Note: the PDK is modified. The flow below ran on IHP SG13G2 with a modified .lib file, in which the cells' delays, pin capacitances and power were randomly rescaled. The results are therefore not those of the original IHP SG13G2. The other PDK files (.lef, .gds, wire RC) are unchanged.

File: config.mk
export PLATFORM = ihp-sg13g2
export DESIGN_NAME = mesi_snoop_responder
export DESIGN_NICKNAME = d
export VERILOG_FILES = /design/src/rtl/mesi_snoop_responder.sv
export SDC_FILE = /design/constraint.sdc
export NUM_CORES = 1
export LEC_CHECK = 0
export ABC_AREA = 1
export BUFFER_PORTS_ARGS = -buffer_cell sg13g2_buf_2
export CORE_MARGIN = 24
export CORE_UTILIZATION = 55
export CTS_CLUSTER_SIZE = 7
export DETAILED_ROUTE_END_ITERATION = 6
export GPL_ROUTABILITY_DRIVEN = 0
export LIB_FILES = /design/modified/sg13g2_stdcell_typ_1p20V_25C.lib
export PLACE_DENSITY = 0.8
export SYNTH_ARGS = -nofsm -noshare
export SYNTH_HDL_FRONTEND = slang
export SYNTH_SLANG_ARGS = --single-unit
File: constraint.sdc
create_clock -name clk -period 2.7 [get_ports clk]
set_input_delay 0.54 -clock clk [delete_from_list [all_inputs] [get_ports clk]]
set_output_delay 0.54 -clock clk [all_outputs]
set_load 0.02 [all_outputs]
File: src/rtl/mesi_snoop_responder.sv
// mesi_snoop_responder: bus-side MESI snoop responder that holds line states, answers snoops and runs writebacks
// Ports:
//   clk, reset             clock; asynchronous active-high reset (all lines I, FSM IDLE)
//   snp_valid/snp_ready    snoop request handshake; snp_op (READ/RFO/INVALIDATE/WRITE), snp_idx
//   snp_rsp_valid          one-cycle response strobe with snp_result (NOHIT/HIT/HITM, held until next response)
//   wb_req/wb_idx/wb_ack   writeback handshake used before a HITM response
//   loc_valid/loc_ready    local controller state-write handshake; loc_idx, loc_state
//   rd_idx/rd_state        combinational read of committed line state
//   proto_err              one-cycle pulse alongside a response to an illegal snoop
module mesi_snoop_responder #(
  parameter int NUM_LINES = 16,
  parameter int IDX_W     = 4
) (
  input  logic             clk,
  input  logic             reset,
  input  logic             snp_valid,
  output logic             snp_ready,
  input  logic [1:0]       snp_op,
  input  logic [IDX_W-1:0] snp_idx,
  output logic             snp_rsp_valid,
  output logic [1:0]       snp_result,
  output logic             wb_req,
  output logic [IDX_W-1:0] wb_idx,
  input  logic             wb_ack,
  input  logic             loc_valid,
  output logic             loc_ready,
  input  logic [IDX_W-1:0] loc_idx,
  input  logic [1:0]       loc_state,
  input  logic [IDX_W-1:0] rd_idx,
  output logic [1:0]       rd_state,
  output logic             proto_err
);
  typedef enum logic [1:0] {IDLE, EVAL, WB, RESP} state_t;
  localparam logic [1:0] ST_I = 2'b00, ST_S = 2'b01, ST_E = 2'b10, ST_M = 2'b11;
  localparam logic [1:0] OP_READ = 2'b00, OP_INV = 2'b10, OP_WRITE = 2'b11;
  localparam logic [1:0] RES_NOHIT = 2'b00, RES_HIT = 2'b01, RES_HITM = 2'b10;
  state_t           state_q, state_d;
  logic [1:0]       lines_q [NUM_LINES];
  logic [1:0]       lines_d [NUM_LINES];
  logic [1:0]       op_q, op_d;
  logic [IDX_W-1:0] idx_q, idx_d;
  logic [1:0]       result_q, result_d;
  logic             perr_q, perr_d;
  logic [IDX_W-1:0] wb_idx_q, wb_idx_d;
  logic             idx_ok, loc_ok, rd_ok, hit, need_wb, commit, err;
  logic [1:0]       cur, nxt, res;
  // Indices beyond NUM_LINES only exist when NUM_LINES is not a power of two; they read as I.
  assign idx_ok = int'(idx_q) < NUM_LINES;
  assign loc_ok = int'(loc_idx) < NUM_LINES;
  assign rd_ok  = int'(rd_idx) < NUM_LINES;
  assign cur    = idx_ok ? lines_q[idx_q] : ST_I;
  assign hit    = cur != ST_I;
  // READ and RFO (op[1]==0) to a Modified line must write the line back first.
  assign need_wb = cur == ST_M && !op_q[1];
  assign nxt = op_q == OP_READ ? (hit ? ST_S : ST_I) : op_q == OP_WRITE ? cur : ST_I;
  assign res = (!hit || op_q == OP_WRITE) ? RES_NOHIT : need_wb ? RES_HITM : RES_HIT;
  // Another cache invalidating our exclusive copy, or writing back a line we hold, is illegal.
  assign err = op_q == OP_INV ? (cur == ST_M || cur == ST_E) : op_q == OP_WRITE ? hit : 1'b0;
  assign commit = (state_q == EVAL && !need_wb) || (state_q == WB && wb_ack);
  always_comb begin
    state_d  = state_q;
    lines_d  = lines_q;
    op_d     = op_q;
    idx_d    = idx_q;
    result_d = result_q;
    wb_idx_d = wb_idx_q;
    perr_d   = 1'b0;
    case (state_q)
      IDLE: begin
        if (snp_valid) begin
          op_d    = snp_op;
          idx_d   = snp_idx;
          state_d = EVAL;
        end else if (loc_valid && loc_ok) begin
          lines_d[loc_idx] = loc_state;
        end
      end
      EVAL: begin
        if (need_wb) begin
          state_d  = WB;
          wb_idx_d = idx_q;
        end
      end
      default: ;
    endcase
    if (commit) begin
      if (idx_ok) lines_d[idx_q] = nxt;
      result_d = res;
      perr_d   = err;
      state_d  = RESP;
    end
    if (state_q == RESP) state_d = IDLE;
  end
  always_ff @(posedge clk or posedge reset) begin
    if (reset) begin
      state_q  <= IDLE;
      lines_q  <= '{default: ST_I};
      op_q     <= 2'b00;
      idx_q    <= '0;
      result_q <= RES_NOHIT;
      perr_q   <= 1'b0;
      wb_idx_q <= '0;
    end else begin
      state_q  <= state_d;
      lines_q  <= lines_d;
      op_q     <= op_d;
      idx_q    <= idx_d;
      result_q <= result_d;
      perr_q   <= perr_d;
      wb_idx_q <= wb_idx_d;
    end
  end
  assign snp_ready     = state_q == IDLE;
  assign loc_ready     = state_q == IDLE && !snp_valid;
  assign snp_rsp_valid = state_q == RESP;
  assign snp_result    = result_q;
  assign wb_req        = state_q == WB;
  assign wb_idx        = wb_idx_q;
  assign proto_err     = perr_q;
  assign rd_state      = rd_ok ? lines_q[rd_idx] : ST_I;
endmodule

File: ihp-sg13g2_excerpts/config.mk
# Excerpt of ihp-sg13g2/config.mk
# A value set with ?= is a default, which the design's own settings replace.
export DONT_USE_CELLS += \
sg13g2_lgcp_1 \
sg13g2_sighold \
sg13g2_slgcp_1 \
sg13g2_dfrbp_2
export IO_PLACER_V ?= Metal2
export IO_PLACER_H ?= Metal3
export MIN_ROUTING_LAYER    ?= Metal2
export MAX_ROUTING_LAYER    ?= Metal5
File: ihp-sg13g2_excerpts/tech.lef
# Excerpt of ihp-sg13g2/lef/sg13g2_tech.lef
LAYER Metal2
  TYPE ROUTING ;
  DIRECTION VERTICAL ;
  PITCH 0.48 ;
  WIDTH 0.20 ;
END Metal2
LAYER Metal3
  TYPE ROUTING ;
  DIRECTION HORIZONTAL ;
  PITCH 0.42 ;
  WIDTH 0.20 ;
END Metal3
LAYER Metal4
  TYPE ROUTING ;
  DIRECTION VERTICAL ;
  PITCH 0.48 ;
  WIDTH 0.20 ;
END Metal4
LAYER Metal5
  TYPE ROUTING ;
  DIRECTION HORIZONTAL ;
  PITCH 0.42 ;
  WIDTH 0.20 ;
END Metal5
# Excerpt of ihp-sg13g2/lef/sg13g2_stdcell.lef
SITE CoreSite
  CLASS CORE ;
  SIZE 0.48 BY 3.78 ;
END CoreSite
File: ihp-sg13g2_excerpts/setRC.tcl
# Excerpt of ihp-sg13g2/setRC.tcl
# Resistance in kohm and capacitance in pF, per um of wire. Final timing uses extracted values instead.
set_layer_rc -layer Metal2 -resistance 2.53519E-03 -capacitance 1.69121E-04
set_layer_rc -layer Metal3 -resistance 1.54329E-03 -capacitance 1.82832E-04
set_layer_rc -layer Metal4 -resistance 6.31424E-04 -capacitance 1.66454E-04
set_layer_rc -layer Metal5 -resistance 6.84051E-04 -capacitance 8.57431E-05
set_wire_rc -signal -resistance 2.07259E-03 -capacitance 1.73072E-04
set_wire_rc -clock -resistance 2.48603E-03 -capacitance 1.44812E-04
File: ihp-sg13g2_excerpts/modified/cells.lib
/* Modified .lib (not the original IHP SG13G2 values) */
/* An excerpt, not the whole library; the values are the modified ones that the flow read. Cells:
   for some kinds of gate, the type with the most instances after synthesis. Some cells of the worst
   setup path after synthesis are included. Some of that path's arcs have their delay table, with
   only the index points near the path's slews and loads. Further tables are examples, with their
   first few index points only. Everything else is left out. */
/* /design/modified/sg13g2_stdcell_typ_1p20V_25C.lib (modified) */
library (sg13g2_stdcell_typ_1p20V_25C) {
  delay_model : table_lookup;
  capacitive_load_unit (1,pf);
  leakage_power_unit : "1pW";
  time_unit : "1ns";
  voltage_unit : "1V";
  nom_voltage : 1.2;
  power_lut_template (POWER_7x7ds1) {
    variable_1 : input_transition_time;
    variable_2 : total_output_net_capacitance;
  }
  lu_table_template (TIMING_DELAY_7x7ds1) {
    variable_1 : input_net_transition;
    variable_2 : total_output_net_capacitance;
  }
  power_lut_template (passive_POWER_7x1ds1) {
    variable_1 : input_transition_time;
  }
  cell (sg13g2_a21oi_1) {
    area : 9.072;
    cell_leakage_power : 92.7264;
    pin (Y) {
      direction : "output";
      function : "!((A1*A2)+B1)";
      timing () {
        related_pin : "A1";
        timing_sense : negative_unate;
        timing_type : combinational;
        cell_rise (TIMING_DELAY_7x7ds1) {
          index_1 ("0.0186, 0.0966");
          index_2 ("0.001, 0.0234, 0.039");
          values ( \
            "0.0600451, 0.22874, 0.343982", \
            "0.0929892, 0.270287, 0.386072" \
          );
        }
      }
    }
    pin (A1) {
      direction : "input";
      capacitance : 0.00385782;
      rise_capacitance : 0.00382198;
      fall_capacitance : 0.00389366;
    }
    pin (A2) {
      direction : "input";
      capacitance : 0.00390335;
      rise_capacitance : 0.00396265;
      fall_capacitance : 0.00384404;
    }
    pin (B1) {
      direction : "input";
      capacitance : 0.00368421;
      rise_capacitance : 0.00377446;
      fall_capacitance : 0.00359397;
    }
  }
  cell (sg13g2_buf_1) {
    area : 7.2576;
    cell_leakage_power : 52.9522;
    pin (X) {
      direction : "output";
      function : "A";
      timing () {
        related_pin : "A";
        timing_sense : positive_unate;
        timing_type : combinational;
        cell_fall (TIMING_DELAY_7x7ds1) {
          index_1 ("0.0186, 0.0966");
          index_2 ("0.0234, 0.039");
          values ( \
            "0.147811, 0.1956", \
            "0.194726, 0.242606" \
          );
        }
      }
    }
    pin (A) {
      direction : "input";
      capacitance : 0.00251236;
      rise_capacitance : 0.00254493;
      fall_capacitance : 0.0024798;
    }
  }
  cell (sg13g2_dfrbpq_1) {
    area : 48.9888;
    cell_leakage_power : 306.31;
    pin (Q) {
      direction : "output";
      function : "IQ";
      timing () {
        related_pin : "CLK";
        timing_sense : non_unate;
        timing_type : rising_edge;
        cell_rise (TIMING_DELAY_7x7ds1) {
          index_1 ("0.0186, 0.0966, 0.174");
          index_2 ("0.001, 0.0234");
          values ( \
            "0.146933, 0.208263", \
            "0.18225, 0.24412", \
            "0.206379, 0.268135" \
          );
        }
      }
    }
    pin (CLK) {
      direction : "input";
      capacitance : 0.00332362;
      rise_capacitance : 0.00356322;
      fall_capacitance : 0.00304408;
      internal_power () {
        rise_power (passive_POWER_7x1ds1) {
          index_1 ("0.0186, 0.0966");
          values ( \
            "0.0111573, 0.0107671" \
          );
        }
      }
    }
    pin (D) {
      direction : "input";
      capacitance : 0.00170354;
      rise_capacitance : 0.00169144;
      fall_capacitance : 0.00171566;
    }
    pin (RESET_B) {
      direction : "input";
      capacitance : 0.00610399;
      rise_capacitance : 0.00611591;
      fall_capacitance : 0.00609406;
    }
    ff (IQ,IQN) {
      clear : "RESET_B'";
      clocked_on : "CLK";
      next_state : "D";
    }
  }
  cell (sg13g2_inv_1) {
    area : 5.4432;
    cell_leakage_power : 53.5527;
    pin (Y) {
      direction : "output";
      function : "!(A)";
      timing () {
        related_pin : "A";
        timing_sense : negative_unate;
        timing_type : combinational;
        cell_fall (TIMING_DELAY_7x7ds1) {
          index_1 ("0.0186, 0.0966, 0.174");
          index_2 ("0.001, 0.0234, 0.039");
          values ( \
            "0.0153105, 0.0555541, 0.0820882", \
            "0.0305568, 0.0907445, 0.119721", \
            "0.0388132, 0.116959, 0.151052" \
          );
        }
      }
    }
    pin (A) {
      direction : "input";
      capacitance : 0.00278143;
      rise_capacitance : 0.00283162;
      fall_capacitance : 0.00273124;
    }
  }
  cell (sg13g2_mux2_1) {
    area : 18.144;
    cell_leakage_power : 110.853;
    pin (X) {
      direction : "output";
      function : "(!S*A0)+(S*A1)";
      timing () {
        related_pin : "A0";
        timing_sense : positive_unate;
        timing_type : combinational;
        cell_rise (TIMING_DELAY_7x7ds1) {
          index_1 ("0.0186, 0.0966, 0.174");
          index_2 ("0.001, 0.0234, 0.039");
          values ( \
            "0.0793178, 0.150218, 0.194784", \
            "0.114972, 0.186207, 0.23087", \
            "0.139235, 0.211366, 0.256173" \
          );
        }
      }
    }
    pin (A0) {
      direction : "input";
      capacitance : 0.00269713;
      rise_capacitance : 0.00273832;
      fall_capacitance : 0.00265594;
    }
    pin (A1) {
      direction : "input";
      capacitance : 0.00279807;
      rise_capacitance : 0.00283909;
      fall_capacitance : 0.00275705;
    }
    pin (S) {
      direction : "input";
      capacitance : 0.0048988;
      rise_capacitance : 0.00494369;
      fall_capacitance : 0.00485391;
    }
  }
  cell (sg13g2_nand2_1) {
    area : 7.2576;
    cell_leakage_power : 64.184;
    pin (Y) {
      direction : "output";
      function : "!(A*B)";
      timing () {
        related_pin : "B";
        timing_sense : negative_unate;
        timing_type : combinational;
        cell_rise (TIMING_DELAY_7x7ds1) {
          index_1 ("0.0186, 0.0966");
          index_2 ("0.001, 0.0234");
          values ( \
            "0.0317749, 0.108284", \
            "0.0626839, 0.160168" \
          );
        }
      }
      internal_power () {
        related_pin : "B";
        rise_power (POWER_7x7ds1) {
          index_1 ("0.0186, 0.0966");
          index_2 ("0.001, 0.0234, 0.039");
          values ( \
            "0.0012468, 0.0013411, 0.00132532", \
            "0.00114929, 0.00125409, 0.00125741" \
          );
        }
      }
    }
    pin (A) {
      direction : "input";
      capacitance : 0.00279935;
      rise_capacitance : 0.00283981;
      fall_capacitance : 0.00275889;
    }
    pin (B) {
      direction : "input";
      capacitance : 0.00288878;
      rise_capacitance : 0.00300315;
      fall_capacitance : 0.00277439;
    }
  }
  cell (sg13g2_nor2_1) {
    area : 7.2576;
    cell_leakage_power : 35.6571;
    pin (Y) {
      direction : "output";
      function : "!(A+B)";
      timing () {
        related_pin : "A";
        timing_sense : negative_unate;
        timing_type : combinational;
        cell_rise (TIMING_DELAY_7x7ds1) {
          index_1 ("0.0186, 0.0966");
          index_2 ("0.001, 0.0234, 0.039");
          values ( \
            "0.0461427, 0.190209, 0.288966", \
            "0.0721717, 0.224444, 0.323533" \
          );
        }
      }
    }
    pin (A) {
      direction : "input";
      capacitance : 0.00413532;
      rise_capacitance : 0.00409656;
      fall_capacitance : 0.00417408;
    }
    pin (B) {
      direction : "input";
      capacitance : 0.00396992;
      rise_capacitance : 0.00407017;
      fall_capacitance : 0.00386966;
    }
  }
  cell (sg13g2_o21ai_1) {
    area : 9.072;
    cell_leakage_power : 100.046;
    pin (Y) {
      direction : "output";
      function : "!((A1+A2)*B1)";
      timing () {
        related_pin : "A2";
        timing_sense : negative_unate;
        timing_type : combinational;
        cell_rise (TIMING_DELAY_7x7ds1) {
          index_1 ("0.0186, 0.0966");
          index_2 ("0.001, 0.0234, 0.039");
          values ( \
            "0.0491264, 0.181746, 0.271938", \
            "0.0738338, 0.211673, 0.302161" \
          );
        }
      }
      internal_power () {
        related_pin : "B1";
        rise_power (POWER_7x7ds1) {
          index_1 ("0.0186, 0.0966, 0.174");
          index_2 ("0.001, 0.0234");
          values ( \
            "0.0014327, 0.00186716", \
            "0.00130295, 0.00166749", \
            "0.00142839, 0.00154511" \
          );
        }
      }
    }
    pin (A1) {
      direction : "input";
      capacitance : 0.00485503;
      rise_capacitance : 0.00498842;
      fall_capacitance : 0.00472164;
    }
    pin (A2) {
      direction : "input";
      capacitance : 0.00481046;
      rise_capacitance : 0.00507966;
      fall_capacitance : 0.00454127;
    }
    pin (B1) {
      direction : "input";
      capacitance : 0.00462187;
      rise_capacitance : 0.00475145;
      fall_capacitance : 0.00449228;
    }
  }
  cell (sg13g2_or2_1) {
    area : 9.072;
    cell_leakage_power : 48.2559;
    pin (X) {
      direction : "output";
      function : "(A+B)";
      timing () {
        related_pin : "A";
        timing_sense : positive_unate;
        timing_type : combinational;
        cell_rise (TIMING_DELAY_7x7ds1) {
          index_1 ("0.0186, 0.0966, 0.174");
          index_2 ("0.001, 0.0234, 0.039");
          values ( \
            "0.055803, 0.121118, 0.164116", \
            "0.0925951, 0.158428, 0.201479", \
            "0.116322, 0.183015, 0.226026" \
          );
        }
      }
    }
    pin (A) {
      direction : "input";
      capacitance : 0.00313531;
      rise_capacitance : 0.00312331;
      fall_capacitance : 0.0031473;
    }
    pin (B) {
      direction : "input";
      capacitance : 0.00291734;
      rise_capacitance : 0.00298318;
      fall_capacitance : 0.00285149;
    }
  }
  cell (sg13g2_xnor2_1) {
    area : 14.5152;
    cell_leakage_power : 124.651;
    pin (Y) {
      direction : "output";
      function : "!(A^B)";
      timing () {
        related_pin : "A";
        timing_sense : non_unate;
        timing_type : combinational;
        cell_rise (TIMING_DELAY_7x7ds1) {
          index_1 ("0.0186, 0.0966");
          index_2 ("0.001, 0.0234, 0.039");
          values ( \
            "0.0734347, 0.25166, 0.373068", \
            "0.110616, 0.295087, 0.416987" \
          );
        }
      }
    }
    pin (A) {
      direction : "input";
      capacitance : 0.00590288;
      rise_capacitance : 0.00593773;
      fall_capacitance : 0.00586803;
    }
    pin (B) {
      direction : "input";
      capacitance : 0.00534273;
      rise_capacitance : 0.00536509;
      fall_capacitance : 0.00532036;
    }
  }
}
(results with the modified .lib)
The excerpt's cells in the synthesized netlist
instances and area
  cell type         number  area (um2)
  nand2_1           152     1103.2
  dfrbpq_1          47      2302.5
  o21ai_1           39      353.8
  inv_1             37      201.4
  buf_1             23      166.9
  a21oi_1           17      154.2
  nor2_1            11      79.8
  mux2_1            6       108.9
  xnor2_1           1       14.5
  or2_1             1       9.1
  other types (13)  185     1939.6
  all cells         519     6433.9

Cell delays on the worst setup path before layout
Ideal clock, no wire load.

start of the path
  kind = input port to output port
  input arrival = 0.5400 ns

arc by arc
  cell type  timing arc  edges       input transition (ns)  load capacitance (pF)  arc delay (ns)  output arrival (ns)
  buf_1      A->X        fall->fall  0.0000                 0.0254                 0.1427          0.6827
  inv_1      A->Y        fall->rise  0.1173                 0.0285                 0.1168          0.7995
  buf_1      A->X        rise->rise  0.1031                 0.0396                 0.2690          1.0686
  nand2_1    A->Y        rise->fall  0.2319                 0.0028                 0.1009          1.1694
  nand3_1    A->Y        fall->rise  0.0763                 0.0030                 0.0602          1.2296
  nand3_1    B->Y        rise->fall  0.0597                 0.0028                 0.0937          1.3233
  nand2_1    B->Y        fall->rise  0.0679                 0.0028                 0.0587          1.3820
  inv_1      A->Y        rise->fall  0.0420                 0.0045                 0.0272          1.4092
  o21ai_1    A2->Y       fall->rise  0.0192                 0.0200                 0.1618          1.5711

at the end point
  arrival = 1.5711 ns
  required time = 2.1600 ns
  slack = 0.5889 ns

(results with the modified .lib)
==> metrics <==
actual slew at the worst max-slew pin 0.637 ns; max-fanout violation count 0; largest net degree at the start of global routing 9; endpoint with the worst hold slack wb_idx[0]; number of top-level pins 34; Post-Layout Cell Count 579; placed cells 569; number of DRC violations after detailed routing 0; clock tree skew after final layout 0.0133 ns; final global-route overflow total 0; unrepaired setup endpoints after global routing false; worst-case vdd ir drop around 4.4 mV; outcome completed; global-route wire length before repair 22,700 um; mux cell area share after synthesis 1.69%; xor/xnor share of the synthesized area 0.226%; largest driver fanout on the critical path 8; total wirelength of the detailed-routed design 14,400 um; sequential standard cell area roughly 2300 um^2; first-pass iteration count of the detailed router 5; f_max 425 MHz; fraction of layout cells with a size suffix above 1 approximately 14%; number of clock sinks 47; reported leakage power 140 nW; most common cell after layout, fill and taps aside sg13g2_nand2_1; cell count of the worst reg-to-reg path 15; Critical path buffers and inverters 3; Final min period 2.35 ns; power consumption 3.06 mW; number of distinct library cell variants in the gate-level netlist after synthesis 23; CTS buffer count 9; Metal3 track demand over resource in global routing 13.2%; average instance area after synthesis 12.4 um^2; cell type group with the largest total delay on the critical path simple AND/OR/NAND/NOR gates; most frequent cells in the layout 152 x sg13g2_nand2_1, 95 x sg13g2_nand3_1, 52 x sg13g2_buf_1; placeable core area approximately 11,000 um^2; biggest area consumer among synthesized cells sg13g2_dfrbpq_1; source-to-sink clock delay at the later pin of the worst-skew pair 0.35 ns; wire length on Metal2 6910 um; clock edge transition at the registers on the reported setup and hold paths 0.07 ns; number of antenna-violating nets in the routed design 0; final period utilization 87.1%; dominant combinational cell family by area after synthesis simple AND/OR/NAND/NOR gates; critical path data required time slightly below 3 ns; area enclosed by the die boundary 24,400 um^2; start point of the worst hold path wb_idx[0]; worst endpoint data arrival time 2.57 ns; total routing resource utilization after global routing 8.19%; CTS tree done; diodes inserted 0; global routing usage on Metal4 0.282%; leading post-synthesis cells by cell area sg13g2_dfrbpq_1 36%, sg13g2_nand2_1 17%, sg13g2_nand3_1 13%, sg13g2_o21ai_1 5.5%, sg13g2_nand4_1 5.4%; area fraction in compound gates after synthesis 7.90%; Clock Tree Root sg13g2_buf_4; routed vias/inst between 6 and 7; Min-Delay Path Class reg -> reg; number of tap cells inserted 0; crit path capture type flop; per-cell routed wire length 24.9 um; count of vias placed by the detailed router 3,760; hold violation count in the final report 0; cell repeated most along the worst path sg13g2_nand2_1; post-synthesis cell count 519; estimated wirelength of the detail-placed design 11,500 um; register area share after synthesis between 30% and 40%; start of the worst register-to-register path idx_q[1]; Metal4 routed wirelength 822 um; flip-flop and latch count after synthesis 47; capture point of the worst reg-to-reg path lines_q[7]; power density of the placed cells around 450 nW/um^2; antenna violations before repair 0; Metal3 wire length around 6700 um; layer with the highest usage after global routing Metal2; number of failing setup endpoints in the final timing report 0; Mapped Nets 540; summed instance area of the synthesized netlist 6430 um^2; filler cell count 633; area taken by multi-input logic gates roughly 3500 um^2; critical path, cell by cell buf_1 -> nor2_2 -> nand2_1 -> nand2_1 -> o21ai_1 -> nand2_2 -> o21ai_1 -> o21ai_1 -> nand2_2 -> buf_1 -> buf_1 -> nand3_1 -> nand2_1 -> nand2_1 -> nand2_1; H-Tree Depth 3; post-route design area 6840 um^2; placement-stage cell area 6700 um^2; Rel. slew slack about three quarters; final-layout setup total negative slack 0 ns; Syn. warnings 1; worst hold path stage count 2; CP max stage cell sg13g2_buf_1; Syn-to-layout area delta 6.29%; launching element type of the critical path flop; depth of the critical timing path with buffers and inverters included 15; effective utilization at floorplan 58.4%; Synth top area share 35.8%; worst setup path category reg -> reg; drt initial violations ~310; vertical die dimension 156 um; Simple-Gate Fraction of Synth Area a little over two fifths; CTS Hold Bufs 0; number of global-route vias before repair 3,536; r2r setup slk between 0.3 and 0.4 ns; Metal2 global-route usage ~20%; Fin Hold WS 0.295 ns; number of nets in the finished design between 600 and 700; delay of the slowest critical-path stage 0.29 ns; Longest Clk Path Bufs 2; Die Span X 156 um; post-cts gate resize count 0; number of maximum-capacitance violations 0; Setup Buffers After CTS 0; count of buffers inserted at the top-level ports 33; number of slew-limit violations in the final report 0; number of cell rows 27
## worst register-to-register path: cells and delay by family, from the launching register on
kind            cells  stage delay, ns
compound gates      3            0.33
buf+inv             3            0.73
flops               1            0.21
simple gates        9            0.96
## metal layers
metal   part of all wire [%]  up-vias
Metal4                   5.7        4
Metal3                    46      144
Metal2                    48     1728
Metal1                     -     1884
Metal5                  0.11        -
## flip-flops by register name, indices dropped and copies added, names as in the netlist
register	count
state_q	2
proto_err	1
lines_q	32
snp_result	2
op_q	2
idx_q	4
wb_idx	4
## area by class of cell
class                           instances  share of cell area (%)
Sequential cell                        47                    33.7
Multi-Input combinational cell        393                    50.5
Timing Repair Buffer                   87                    10.2
Inverter                               42                    3.63
Clock buffer                           10                    2.04
## cell families (layout without fill, tap and decap cells)
logic type / count (synthesis) / count (layout)
simple gates: 330 / 330
compound gates: 56 / 56
buf+inv: 79 / 139
xor+xnor: 1 / 1
flops: 47 / 47
mux: 6 / 6
## worst max path at each step
| stage | from | to |
|---|---|---|
| after global routing | idx_q[1] | lines_q[7] |
| after CTS | idx_q[1] | lines_q[15] |
| final | idx_q[1] | lines_q[7] |
| after detailed placement | idx_q[1] | lines_q[10] |
| after global placement | idx_q[1] | lines_q[15] |
| after floorplan | rd_idx[2] | rd_state[1] |
## power by group
| part | internal, mW | switching (mW) | total, mW |
|---|---|---|---|
| clock network | 0.0765 | 0.182 | 0.259 |
| logic | 0.280 | 0.900 | 1.18 |
| registers | 1.39 | 0.230 | 1.62 |
| total | 1.75 | 1.31 | 3.06 |
## cell usage after synthesis, drive strengths merged
library cell / n
nand2: 180
nand3: 95
dfrbpq: 47
inv: 42
o21ai: 39
buf: 37
nand4: 32
a21oi: 17
nor2: 15
mux2: 6
nor4: 4
nor2b: 2
nor3: 1
or2: 1
xnor2: 1
## per-stage QoR
step | setup WS, ns | utilization, %
5_1_grt | 0.0705 | 62.0
6_report | 0.349 | 62.0
4_1_cts | 0.428 | 62.0
3_3_place_gp | 0.545 | 60.8
2_1_floorplan | 0.589 | -
3_5_place_dp | 0.466 | 60.8
Power figures use the tool's default switching activity.
